<file path="src/rtl/mem_arbiter.sv">
// mem_arbiter
//   Shares one word-wide memory bus between the instruction-fetch port and the
//   data (lw/sw) port. Accesses are serialised onto a fixed-latency memory;
//   data accesses have priority, and a starvation counter forces a pending
//   fetch through after STARVE_LIMIT consecutive data grants.
//
// Parameters
//   MEM_LATENCY   cycles one memory access occupies (1..15)
//   STARVE_LIMIT  data grants allowed while a fetch waits (1..255)
//
// Ports
//   mem_arb_clk, mem_arb_rst            clock, synchronous active-high reset
//   mem_arb_if_req/addr/ack/rdata       instruction-fetch port
//   mem_arb_d_req/wr/addr/wdata/ack/rdata  data port
//   mem_arb_mem_addr/wdata/rd/wr/rdata  memory bus
//   mem_arb_busy                        1 while not IDLE
//   mem_arb_owner                       current or last grant (0 fetch, 1 data)
//
// state  | meaning
// IDLE   | bus free, arbitrate between pending requests
// ACCESS | memory strobe active, latency counter running down
// RESP   | one-cycle acknowledge to the owning port
module mem_arbiter #(
  parameter int unsigned MEM_LATENCY  = 1,
  parameter int unsigned STARVE_LIMIT = 4
) (
  input  logic        mem_arb_clk,
  input  logic        mem_arb_rst,
  input  logic        mem_arb_if_req,
  input  logic [31:0] mem_arb_if_addr,
  output logic        mem_arb_if_ack,
  output logic [31:0] mem_arb_if_rdata,
  input  logic        mem_arb_d_req,
  input  logic        mem_arb_d_wr,
  input  logic [31:0] mem_arb_d_addr,
  input  logic [31:0] mem_arb_d_wdata,
  output logic        mem_arb_d_ack,
  output logic [31:0] mem_arb_d_rdata,
  output logic [31:0] mem_arb_mem_addr,
  output logic [31:0] mem_arb_mem_wdata,
  output logic        mem_arb_mem_rd,
  output logic        mem_arb_mem_wr,
  input  logic [31:0] mem_arb_mem_rdata,
  output logic        mem_arb_busy,
  output logic        mem_arb_owner
);

  localparam logic [1:0] S_IDLE   = 2'd0;
  localparam logic [1:0] S_ACCESS = 2'd1;
  localparam logic [1:0] S_RESP   = 2'd2;

  localparam logic [3:0] LAT_M1     = 4'(MEM_LATENCY - 1);
  localparam logic [7:0] STARVE_MAX = 8'(STARVE_LIMIT);

  logic [1:0]  r_state;
  logic [3:0]  r_lat_cnt;
  logic [7:0]  r_starve_cnt;
  logic        r_owner;
  logic        r_if_ack;
  logic        r_d_ack;
  logic        r_mem_rd;
  logic        r_mem_wr;
  logic [31:0] r_mem_addr;
  logic [31:0] r_mem_wdata;
  logic [31:0] r_if_rdata;
  logic [31:0] r_d_rdata;

  logic w_any_req;
  logic w_grant_d;
  logic w_grant_wr;

  assign w_any_req  = mem_arb_if_req | mem_arb_d_req;
  // Data wins unless a waiting fetch has already been passed over STARVE_LIMIT times.
  assign w_grant_d  = mem_arb_d_req & ~(mem_arb_if_req & (r_starve_cnt == STARVE_MAX));
  assign w_grant_wr = w_grant_d & mem_arb_d_wr;

  always_ff @(posedge mem_arb_clk) begin
    if (mem_arb_rst) begin
      r_state      <= S_IDLE;
      r_lat_cnt    <= 4'd0;
      r_starve_cnt <= 8'd0;
      r_owner      <= 1'b0;
      r_if_ack     <= 1'b0;
      r_d_ack      <= 1'b0;
      r_mem_rd     <= 1'b0;
      r_mem_wr     <= 1'b0;
      r_mem_addr   <= 32'd0;
      r_mem_wdata  <= 32'd0;
      r_if_rdata   <= 32'd0;
      r_d_rdata    <= 32'd0;
    end else begin
      r_if_ack <= 1'b0;
      r_d_ack  <= 1'b0;
      case (r_state)
        S_IDLE: begin
          if (w_any_req) begin
            r_owner    <= w_grant_d;
            r_mem_addr <= w_grant_d ? mem_arb_d_addr : mem_arb_if_addr;
            if (w_grant_wr) r_mem_wdata <= mem_arb_d_wdata;
            r_mem_rd   <= ~w_grant_wr;
            r_mem_wr   <= w_grant_wr;
            r_lat_cnt  <= LAT_M1;
            // Counts only data grants that bypassed a waiting fetch.
            if (w_grant_d && mem_arb_if_req) begin
              if (r_starve_cnt != 8'hFF) r_starve_cnt <= r_starve_cnt + 8'd1;
            end else begin
              r_starve_cnt <= 8'd0;
            end
            r_state <= S_ACCESS;
          end
        end
        S_ACCESS: begin
          if (r_lat_cnt == 4'd0) begin
            if (r_mem_rd) begin
              if (r_owner) r_d_rdata  <= mem_arb_mem_rdata;
              else         r_if_rdata <= mem_arb_mem_rdata;
            end
            r_mem_rd <= 1'b0;
            r_mem_wr <= 1'b0;
            r_if_ack <= ~r_owner;
            r_d_ack  <= r_owner;
            r_state  <= S_RESP;
          end else begin
            r_lat_cnt <= r_lat_cnt - 4'd1;
          end
        end
        S_RESP:  r_state <= S_IDLE;
        default: r_state <= S_IDLE;
      endcase
    end
  end

  assign mem_arb_if_ack    = r_if_ack;
  assign mem_arb_d_ack     = r_d_ack;
  assign mem_arb_if_rdata  = r_if_rdata;
  assign mem_arb_d_rdata   = r_d_rdata;
  assign mem_arb_mem_addr  = r_mem_addr;
  assign mem_arb_mem_wdata = r_mem_wdata;
  assign mem_arb_mem_rd    = r_mem_rd;
  assign mem_arb_mem_wr    = r_mem_wr;
  assign mem_arb_busy      = (r_state != S_IDLE);
  assign mem_arb_owner     = r_owner;

endmodule

</file>
<file path="config.mk">
export PLATFORM = asap7
export DESIGN_NAME = mem_arbiter
export DESIGN_NICKNAME = d
export VERILOG_FILES = /design/src/rtl/mem_arbiter.sv
export SDC_FILE = /design/constraint.sdc
export NUM_CORES = 1
export LEC_CHECK = 0
export BUFFER_PORTS_ARGS = -buffer_cell BUFx2_ASAP7_75t_R
export CORE_MARGIN = 1
export CORE_UTILIZATION = 35
export CORNER = BC
export CTS_CLUSTER_SIZE = 24
export DETAILED_ROUTE_END_ITERATION = 10
export SETUP_SLACK_MARGIN = 15.0
export SYNTH_ARGS = -nofsm -noshare
export SYNTH_HDL_FRONTEND = slang
export SYNTH_SLANG_ARGS = --single-unit
</file>
<file path="constraint.sdc">
# times in ps, capacitances in fF
create_clock -name mem_arb_clk -period 370 [get_ports mem_arb_clk]
set_clock_uncertainty 20 [all_clocks]
set_input_delay 74 -clock mem_arb_clk [delete_from_list [all_inputs] [get_ports mem_arb_clk]]
set_output_delay 74 -clock mem_arb_clk [all_outputs]
set_load 10 [all_outputs]
</file>
; Yosys cells after proc, flatten, opt, wreduce, memory -nomap -nowiden
; Index checks and enable logic that the tools add are counted.
[classes]
n_addsub = 2
n_eq_ne = 7
n_mux = 14
bitwise = 9
reduce_logical = 14
[op_table]
columns = op, n
row1 = two-way mux 32 bit, 1
row2 = two-way mux 8 bit, 2
row3 = AND reduction 3 bit, 4
row4 = adder 8 x 1 -> 8 bit (second input constant), 1
row5 = == test 8 x 3 -> 1 bit (second input constant), 1
row6 = two-way mux 4 bit, 2
row7 = inequality test 8 bit (second input constant), 1
row8 = one-hot mux 4 bit (2 select lines), 1
row9 = AND reduction 4 bit, 2
row10 = inequality test 2 bit (second input constant), 3
row11 = NOT 1 bit, 5
row12 = zero test 4 bit, 1
row13 = two-way mux 2 bit, 2
row14 = one-hot mux 1 bit (2 select lines), 2
row15 = one-hot mux 2 bit (2 select lines), 1
row16 = AND reduction 2 bit, 2
row17 = nonzero test 2 bit, 2
row18 = subtractor 4 x 1 -> 4 bit (second input constant), 1
row19 = bitwise AND 1 bit, 3
row20 = two-way mux 1 bit, 3
row21 = OR reduction 3 bit, 1
row22 = == test 2 x 1 -> 1 bit (second input constant), 1
row23 = zero test 2 bit, 1
row24 = inequality test 2 x 1 -> 1 bit (second input constant), 1
row25 = other kinds (2), 2
[totals]
regBits = 147
in_bits = 133
output_inout_bits = 134
elab_cells = 58

; Depth between registers and ports, before layout
; Gate-level depths: netlist of the first run.
[depth]
word_depth = 8
ltp_mapped = 7
ltp_nobuf = 4

; Worst setup path after synthesis of the first run
; Ideal clock, no wire load.
[synth_timing]
path_kind = in2reg
start = input mem_arb_if_req
end = register r_starve_cnt[1]
setup_ps = 15.3
t_arrival_ps = 182.6
required_time_ps = 334.7
path_slack_ps = 152.1
cell_stages = 5
path_cell_list = OA211x2 -> BUFx2 -> OA211x2 -> XNOR2x2 -> AND3x1
[synth_between]
elab_chain_cells = 6
[synth_lines]
columns = item, line
row1 = "start, declared", 29  ; input logic mem_arb_if_req,
row2 = bitwise AND 1 bit, 74  ; assign w_grant_d = mem_arb_d_req & ~(mem_arb_if_req & (r_starve_cnt == STARVE_MAX));
row3 = NOT 1 bit, 74
row4 = bitwise AND 1 bit, 74
row5 = logical AND 1 bit, 104  ; if (w_grant_d && mem_arb_if_req) begin
row6 = inequality test 2 x 1 -> 1 bit (no line), n/a
row7 = AND reduction 3 bit (no line), n/a
row8 = "end signal, assigned", 105  ; if (r_starve_cnt != 8'hFF) r_starve_cnt <= r_starve_cnt + 8'd1;
row9 = "end, declared", 57  ; logic [7:0] r_starve_cnt;
; Several ways; a longest one is shown, not always the timed one.
; A chain may end at the register's enable or synchronous reset.

; Worst setup path in the final report of the first run
[layout_timing]
start = register r_starve_cnt[0]
end = register r_mem_wdata[11], in the netlist mem_arb_mem_wdata[11]
[layout_between]
elab_chain_cells = 6
[layout_lines]
columns = item, line
row1 = == test 8 x 3 -> 1 bit, 74
row2 = bitwise AND 1 bit, 74
row3 = NOT 1 bit, 74
row4 = bitwise AND 1 bit, 74
row5 = bitwise AND 1 bit, 75  ; assign w_grant_wr = w_grant_d & mem_arb_d_wr;
row6 = AND reduction 3 bit (no line), n/a
row7 = "end signal, assigned", 99  ; if (w_grant_wr) r_mem_wdata <= mem_arb_d_wdata;
row8 = "end, declared", 64  ; logic [31:0] r_mem_wdata;
; No other way between the ends.

==> flow_metrics.py, run 1 <==
metrics = {
    "synth": {
        "avgSynthCellArea_um2": 0.127,
        "synth-async-reset-ratio_pct": 0,
        "synth_top_cell_area_share_pct": 44.8,
        "synthDistinctLibCells": 26,
        "syn-instance-count": 754,
        "ys_top_cells_by_count": "DFFHQNx1, INVx1, OA211x2",
        "synth_xor_area_share_pct": 0.335,
        "syn-num-nets": 887,
        "yosysTopAreaCell": "DFFHQNx1",
        "synth_ff_type": "DFFHQNx1",
        "yosys.area_share.simple_pct": 21.2,
        "syn_area_um2": 95.7,
        "synth_seq_area_share_pct": 44.8,
        "ys.warnings.count": 1,
        "synth_fa_ha_area_share_pct": 0,
        "ys_top_cells_by_area": "DFFHQNx1, OA211x2, OR4x1, INVx1, OR2x2",
        "ys_ff_latch": 147,
        "synth_comb_area_leader": "compound AO/OA/AOI/OAI gates",
        "synth-compound-area-share_pct": 21.6,
    },
    "flow_run": {
        "cap_violations": 0,
    },
    "route": {
        "drt_pre_antenna_iters": 4,
        "post_drt_via_cell_ratio": 6.76,
        "drtAntennaViolNets": 0,
        "vias": 7575,
        "drcViolationCount": 0,
        "wire_per_inst_um": 2.15,
        "initialDrtViolationCount": 177,
        "finalWirelength_mm": 2.41,
    },
    "timing": {
        "hold_violations": 0,
        "rsz0062_at_grt": "no",
        "setup_viol": 0,
        "worst_slack_ps": 78.8,
        "fmax_ghz": 3.43,
        "slew_headroom_pct": 48.2,
        "worst_slew_pin_slew_ps": 166,
        "period_share_pct": 78.7,
        "fin_crit_ps": 291,
        "fin_tns_setup_ps": 0,
        "maxSlewViolCount": 0,
    },
    "placement": {
        "dp_hpwl_mm": 1.70,
        "place.gp.congestion": 0.547,
        "place_ws_ps": 80.5,
        "io_buffers": 266,
    },
    "die": {
        "start_util_pct": 35.9,
        "io_pins": 267,
        "dieArea_um2": 344,
        "die_w_um": 18.5,
        "die_h_um": 18.5,
        "coreArea_um2": 267,
        "rows": 60,
    },
    "power_and_ir_drop": {
        "power_frac_seq_pct": 38.3,
        "p_total_mw": 1.74,
        "switching_share_pct": 30.9,
        "p_leak_nw": 79.2,
        "p_int_mw": 1.20,
        "p_per_area_nw_per_um2": 14300,
        "p_switching_mw": 0.537,
        "share_comb_of_total_power_pct": 22.2,
        "p_clk_share_pct": 39.5,
        "ir_worst_vdd_v": 0.00546,
    },
    "layout": {
        "nets": 1120,
        "syn_to_final_growth_pct": 27.4,
        "antennaDiodeCount": 0,
        "post-route-util_pct": 45.7,
        "drive_above_1_share_pct": 56.0,
    },
    "critical_path": {
        "cp_slowest_cell": "NOR3x2",
        "worstPathArrival_ps": 330,
        "path_cells": "AND4x1 -> AND5x2 -> NOR3x2 -> OA211x2",
        "rr_worst_depth": 4,
        "path_buf_inv": 0,
        "crit_path_start_kind": "flop",
        "crit_path_max_incr_delay_ps": 62,
        "crit_family": "simple AND/OR/NAND/NOR gates",
        "worst-path-stages": 4,
        "crit_type": "reg -> reg",
        "critPathMaxFanout": 34,
        "required_ps": 409,
        "cp-end-kind": "flop",
    },
    "cts": {
        "clock_sink_count": 147,
        "cts_tree": "built",
        "cts_buffers": 17,
        "cts.clk_slew.worst_paths_ps": 14,
        "worstSkewPairLatency_ps": 62,
        "h-tree-depth": 4,
        "post-cts-setup-buffer-count": 0,
        "cts-root-buf": "BUFx4",
        "clk_path_buf_depth": 2,
        "hold_buffers": 0,
        "post_cts_resized": 0,
    },
    "global_routing": {
        "grt_max_degree": 58,
        "overflow": 0,
        "grt_first_pass_wirelength_mm": 3.63,
        "grt_pass1_vias": 7101,
        "grt.total_usage_pct": 8.15,
    },
    "run_status": {
        "status": "complete, no violations",
    },
    "min_path": {
        "hold_depth": 2,
        "min_path_type": "in -> reg",
    },
}
power by group through the flow:
stage	Combinational, mW	Clock (mW)	Sequential [mW]
floorplan	0.304	0	0.684
finish	0.386	0.688	0.666
detailed placement	0.387	0	0.686
global route	0.399	0.715	0.667
CTS	0.388	0.694	0.667
global placement	0.387	0	0.686
worst register-to-register path, stage delays in order (launching register included):
cell and delay [ps]:
DFFHQNx1 54, AND4x1 32, AND5x2 59, NOR3x2 73, OA211x2 50
cells by family (layout without fill, tap and decap cells):
group / Yosys count / count (layout)
AO/OA/AOI/OAI: 182 / 182
XOR/XNOR: 2 / 2
buffers and inverters: 212 / 458
flip-flops: 147 / 147
AND/OR/NAND/NOR: 211 / 211
worst paths after layout:
check,end,slack [ps],startpoint
min,mem_arb_mem_rd,4,mem_arb_rst
min reg2reg,mem_arb_if_ack,24,mem_arb_owner
max,mem_arb_mem_wdata[11],79,r_starve_cnt[0]
max reg2reg,mem_arb_mem_wdata[11],79,r_starve_cnt[0]
placed cells by master (no fill, tap or decap), drive strengths merged, types with 4 or more instances in the layout:
cell type / netlist / layout
NAND2: 36 / 36
OA211: 134 / 134
AND4: 9 / 9
OR2: 68 / 68
OA21: 37 / 37
CKINVDC: 0 / 5
AND3: 10 / 10
BUF: 65 / 301
AND5: 5 / 5
OR4: 65 / 65
AO21: 4 / 4
OR3: 4 / 4
DFFHQN: 147 / 147
NOR2: 4 / 4
INV: 147 / 152
AND2: 4 / 4
per-layer routing:
metal | routed length (µm) | global-route usage, % | part of all wire, % | vias to the layer above
M1 | - | - | - | 3030
M2 | 970 | 18.4 | 40 | 3936
M3 | 971 | 13.6 | 40 | 495
M4 | 348 | 5.60 | 14 | 114
M5 | 122 | 3.10 | 5.1 | 0
M6 | 0 | 0 | 0 | 0
M7 | 0 | 0 | 0 | -
registers in the layout, summed over array words and instances (netlist names):
name and cells:
r_starve_cnt 8, mem_arb_mem_wdata 32, mem_arb_owner 1, mem_arb_mem_rd 1, r_lat_cnt 4, mem_arb_d_ack 1
mem_arb_mem_wr 1, mem_arb_if_ack 1, mem_arb_mem_addr 32, mem_arb_d_rdata 32, mem_arb_if_rdata 32, r_state 2
stage by stage:
| step | cells | hold WS [ps] | cell area [µm²] |
|---|---|---|---|
| finish | 1120 | 4.40 | 122 |
| global route | 1120 | 2.74 | 122 |
| CTS | 1120 | 3.22 | 122 |
| detailed placement | 1088 | 24.2 | 115 |
| global placement | 1088 | 24.1 | 115 |
| floorplan | 754 | 21.6 | 95.7 |
area by class of cell:
type | count | area [µm²]
flip-flops and latches | 147 | 42.9
multi-input cells | 395 | 41.3
repair buffers | 279 | 20.8
inverters | 147 | 6.44
well taps | 120 | 3.50
fillers | 1416 | 145
clock buffers | 22 | 4.91
clock inverters | 10 | 2.16
(Power assumes the default switching activity.)
==> run 2, diff against run 1 <==
==> constraint.sdc (replaced) <==
# times in ps, capacitances in fF
create_clock -name mem_arb_clk -period 290 [get_ports mem_arb_clk]
set_clock_uncertainty 20 [all_clocks]
set_input_delay 58 -clock mem_arb_clk [delete_from_list [all_inputs] [get_ports mem_arb_clk]]
set_output_delay 58 -clock mem_arb_clk [all_outputs]
set_load 10 [all_outputs]
==> flow_metrics.py, run 2 (same netlist as run 1, synthesis figures left out) <==
metrics = {
    "layout": {
        "stdcell_count": 1158,
        "multiInputGateArea_um2": 41.3,
        "syn_to_final_growth_pct": 29.0,
        "most-common-layout-cells": "BUFx2, DFFHQNx1, INVx1",
        "regArea_um2": 42.9,
        "nets": 1158,
        "antennaDiodeCount": 0,
        "fillers": 1393,
        "final_common_cell": "BUFx2",
        "drive_above_1_share_pct": 57.6,
    },
    "placement": {
        "dp_cells": 1092,
        "dp_hpwl_mm": 1.69,
        "place.gp.congestion": 0.556,
        "io_buffers": 266,
    },
    "power_and_ir_drop": {
        "p_leak_nw": 80.5,
        "p_per_area_nw_per_um2": 17100,
        "power_frac_seq_pct": 40.3,
        "ir_worst_vdd_v": 0.00596,
        "p_switching_mw": 0.665,
        "p_clk_share_pct": 35.7,
        "share_comb_of_total_power_pct": 24.0,
        "p_int_mw": 1.44,
        "switching_share_pct": 31.5,
    },
    "timing": {
        "worst_slew_pin_slew_ps": 140,
        "fin_crit_ps": 255,
        "hold_violations": 0,
        "fmax_ghz": 3.92,
        "maxSlewViolCount": 0,
        "setup_viol": 0,
        "rsz0062_at_grt": "no",
        "period_share_pct": 88.0,
        "fin_tns_setup_ps": 0,
        "slew_headroom_pct": 56.2,
    },
    "route": {
        "drt_pre_antenna_iters": 3,
        "post_drt_via_cell_ratio": 6.62,
        "drcViolationCount": 0,
        "drtAntennaViolNets": 0,
        "finalWirelength_mm": 2.44,
        "initialDrtViolationCount": 209,
        "wire_per_inst_um": 2.10,
        "vias": 7667,
    },
    "cts": {
        "cts.clk_slew.worst_paths_ps": 15,
        "cts-root-buf": "BUFx4",
        "clk_path_buf_depth": 2,
        "clock_sink_count": 147,
        "cts_tree": "built",
        "h-tree-depth": 4,
        "post_cts_resized": 0,
        "worstSkewPairLatency_ps": 62,
        "hold_buffers": 34,
        "cts_buffers": 17,
        "post-cts-setup-buffer-count": 0,
    },
    "critical_path": {
        "crit_type": "reg -> reg",
        "cp_slowest_cell": "DFFHQNx1",
        "rr_worst_depth": 5,
        "worstPathArrival_ps": 288,
        "required_ps": 323,
        "crit_path_start_kind": "flop",
        "cp-end-kind": "flop",
        "crit_path_max_incr_delay_ps": 53,
        "path_cells": "AND4x1 -> AND5x2 -> BUFx6f -> OR4x1 -> OA211x2",
        "critPathMaxFanout": 60,
    },
    "die": {
        "io_pins": 267,
        "coreArea_um2": 267,
        "dieArea_um2": 344,
        "start_util_pct": 35.9,
        "die_w_um": 18.5,
        "die_h_um": 18.5,
        "rows": 60,
    },
    "global_routing": {
        "grt_first_pass_wirelength_mm": 3.71,
        "grt_pass1_vias": 7165,
        "grt.total_usage_pct": 8.24,
        "grt_max_degree": 77,
        "overflow": 0,
    },
    "min_path": {
        "hold_depth": 3,
        "min_path_type": "in -> reg",
    },
    "run_status": {
        "status": "complete, no violations",
    },
    "flow_run": {
        "cap_violations": 0,
    },
}
==> run 2: final timing paths <==
kind	slack, ps	end	startpoint
min reg2reg	25	mem_arb_if_ack	mem_arb_owner
max reg2reg	35	mem_arb_mem_wdata[8]	r_starve_cnt[0]
min	7	mem_arb_d_rdata[30]	mem_arb_mem_rdata[30]
max	35	mem_arb_mem_wdata[8]	r_starve_cnt[0]
==> run 2: power by group through the flow <==
stage / clock network [mW] / registers (mW) / logic (mW)
3_3_place_gp: 0 / 0.875 / 0.497
4_1_cts: 0.765 / 0.851 / 0.508
5_1_grt: 0.789 / 0.851 / 0.523
3_5_place_dp: 0 / 0.875 / 0.496
2_1_floorplan: 0 / 0.872 / 0.388
6_report: 0.754 / 0.851 / 0.505
==> run 2: critical path: cells and delay by family (launching register included) <==
family / cells / cell delay [ps]
buffers and inverters: 1 / 28
DFF: 1 / 53
and+or+nand+nor: 3 / 94
AOI/OAI and AO/OA: 1 / 19
==> run 2: through the flow <==
stage	setup WS (ps)	utilization (%)	hold WS [ps]	instance area (µm²)	power (mW)
floorplan	74.0	-	21.6	95.7	1.26
CTS	33.5	46.3	6.22	123	2.12
global route	28.8	46.3	4.34	123	2.16
finish	34.9	46.3	6.86	123	2.11
global placement	47.6	43.3	26.1	115	1.37
detailed placement	47.1	43.3	26.2	115	1.37
==> run 2: final cells by class <==
type	instances	area share, %
flip-flops and latches	147	34.7
multi-input cells	395	33.5
repair buffers	317	19.3
inverters	147	5.22
clock buffers	20	3.20
well taps	120	2.83
clock inverters	12	1.28
==> run 2: layer usage <==
layer  wire length, µm  global-route usage (%)  share of wire (%)  vias to the layer above
M3                 998                    13.9                 41                      515
M6                   0                       0                  0                        0
M4                 327                    5.05                 13                      119
M7                   0                       0                  0                        -
M5                 119                    3.06                4.9                        0
M2                 991                    19.1                 41                     3927
M1                   -                       -                  -                     3106
==> run 3, diff against run 2 <==
--- a/config.mk
+++ b/config.mk
@@ -6,9 +6,11 @@
 export NUM_CORES = 1
 export LEC_CHECK = 0
 export BUFFER_PORTS_ARGS = -buffer_cell BUFx2_ASAP7_75t_R
+export CAP_MARGIN = 20
 export CORE_MARGIN = 1
 export CORE_UTILIZATION = 35
 export CORNER = BC
+export CTS_BUF_LIST = BUFx16f_ASAP7_75t_R
 export CTS_CLUSTER_SIZE = 24
 export DETAILED_ROUTE_END_ITERATION = 10
 export SETUP_SLACK_MARGIN = 15.0
==> flow_metrics.py, run 3 (same netlist as run 1, synthesis figures left out) <==
metrics = {
    "global_routing": {
        "grt_use_m3_pct": 13.5,
        "grt.total_usage_pct": 8.22,
        "grt-busiest-layer": "M2",
        "grt_pass1_vias": 7005,
        "overflow": 0,
        "grt_use_m4_pct": 5.01,
        "grt_max_degree": 77,
        "grt_first_pass_wirelength_mm": 3.67,
        "grtUsagem2_pct": 19.3,
    },
    "critical_path": {
        "ff2ff_setup_slack_ps": 31,
        "rr_worst_depth": 5,
        "critPathMaxFanout": 60,
        "crit_type": "reg -> reg",
        "crit_path_start_kind": "flop",
        "required_ps": 305,
        "endpoint": "mem_arb_mem_wdata[11]",
        "worstPathArrival_ps": 274,
        "setup.worst_path.start": "r_starve_cnt[0]",
        "cp-end-kind": "flop",
        "r2r_end": "mem_arb_mem_wdata[11]",
        "reg2reg_from": "r_starve_cnt[0]",
    },
    "timing": {
        "setup_viol": 0,
        "rsz0062_at_grt": "no",
        "fmax_ghz": 3.85,
        "slew_headroom_pct": 50.0,
        "fin_crit_ps": 259,
        "maxSlewViolCount": 0,
        "holdWs_ps": 2.98,
        "hold_violations": 0,
        "fin_tns_setup_ps": 0,
        "worst_slew_pin_slew_ps": 160,
        "period_share_pct": 89.5,
    },
    "cts": {
        "cts-root-buf": "BUFx16f",
        "clk_path_buf_depth": 2,
        "post-cts-setup-buffer-count": 0,
        "post_cts_resized": 0,
        "hold_buffers": 0,
        "cts_tree": "built",
        "clock_sink_count": 147,
        "cts_buffers": 17,
        "h-tree-depth": 4,
        "cts.clk_slew.worst_paths_ps": 10,
        "worstSkewPairLatency_ps": 48,
    },
    "die": {
        "start_util_pct": 35.9,
        "rows": 60,
        "die_w_um": 18.5,
        "coreArea_um2": 267,
        "die_h_um": 18.5,
        "io_pins": 267,
        "dieArea_um2": 344,
    },
    "layout": {
        "nets": 1124,
        "antennaDiodeCount": 0,
        "syn_to_final_growth_pct": 28.4,
        "drive_above_1_share_pct": 56.0,
        "final_common_cell": "BUFx2",
        "most-common-layout-cells": "BUFx2, INVx1, DFFHQNx1",
    },
    "power_and_ir_drop": {
        "p_leak_nw": 81.1,
        "p_per_area_nw_per_um2": 19000,
        "p_total_mw": 2.33,
        "ir_worst_vdd_v": 0.00806,
    },
    "route": {
        "initialDrtViolationCount": 185,
        "drcViolationCount": 0,
        "drt_pre_antenna_iters": 3,
        "vias": 7536,
        "drtAntennaViolNets": 0,
        "wire_per_inst_um": 2.16,
        "post_drt_via_cell_ratio": 6.70,
        "finalWirelength_mm": 2.43,
    },
    "placement": {
        "dp_hpwl_mm": 1.69,
        "place.gp.congestion": 0.556,
        "io_buffers": 266,
    },
    "min_path": {
        "hold_start": "mem_arb_rst",
        "min_path_type": "in -> reg",
    },
    "flow_run": {
        "cap_violations": 0,
    },
    "run_status": {
        "status": "complete, no violations",
    },
}
[run 3: cell types whose count changed in the layout (fill, tap and decap cells not counted), sizes merged]
| cell | change |
|---|---|
| INV | +2 |
| BUF | -36 |
[run 3: how the worst min path moves through the flow]
stage,end,slack (ps),cells after the start
after floorplan,mem_arb_if_ack,22,1
after global placement,mem_arb_if_ack,26,1
after detailed placement,mem_arb_if_ack,26,1
after CTS,mem_arb_mem_rd,3,2
after global routing,mem_arb_mem_rd,3,2
final,mem_arb_mem_rd,3,2
[run 3: power by group]
part	leakage (nW)	total (mW)	internal, mW	switching (mW)
clock	6.81	0.982	0.596	0.386
combinational	50.3	0.495	0.195	0.300
sequential	24.0	0.853	0.836	0.0177
[run 3: routing by layer]
layer  vias to the layer above  wire length, µm  part of all wire, %
M1                        3038                -                    -
M2                        3896              988                   41
M3                         476              993                   41
M4                         124              320                   13
M5                           2              122                  5.0
M6                           0                0                    0
M7                           -                0                    0
[run 3: cell type report]
| class | count | area [µm²] |
|---|---|---|
| fill | 1394 | 144 |
| sequential | 147 | 42.9 |
| multi-input combinational | 395 | 41.3 |
| timing repair buffer | 283 | 21.3 |
| inverter | 147 | 6.44 |
| clock buffer | 18 | 5.77 |
| tap | 120 | 3.50 |
| clock inverter | 14 | 1.66 |
[run 3: per-stage QoR]
| stage | area, µm² | worst slack, ps | cells | util [%] |
|---|---|---|---|---|
| final | 123 | 30.6 | 1124 | 46.1 |
| after global routing | 123 | 31.8 | 1124 | 46.1 |
| after CTS | 123 | 42.4 | 1124 | 46.1 |
| after detailed placement | 115 | 47.1 | 1092 | 43.3 |
| after global placement | 115 | 47.6 | 1092 | 43.3 |
| after floorplan | 95.7 | 74.0 | 754 | - |
[run 3: worst max-delay path: stages (launching register included)]
cell and delay [ps]:
DFFHQNx1 53, AND4x1 31, AND5x2 41, BUFx6f 28, OR4x1 22, OA211x2 19
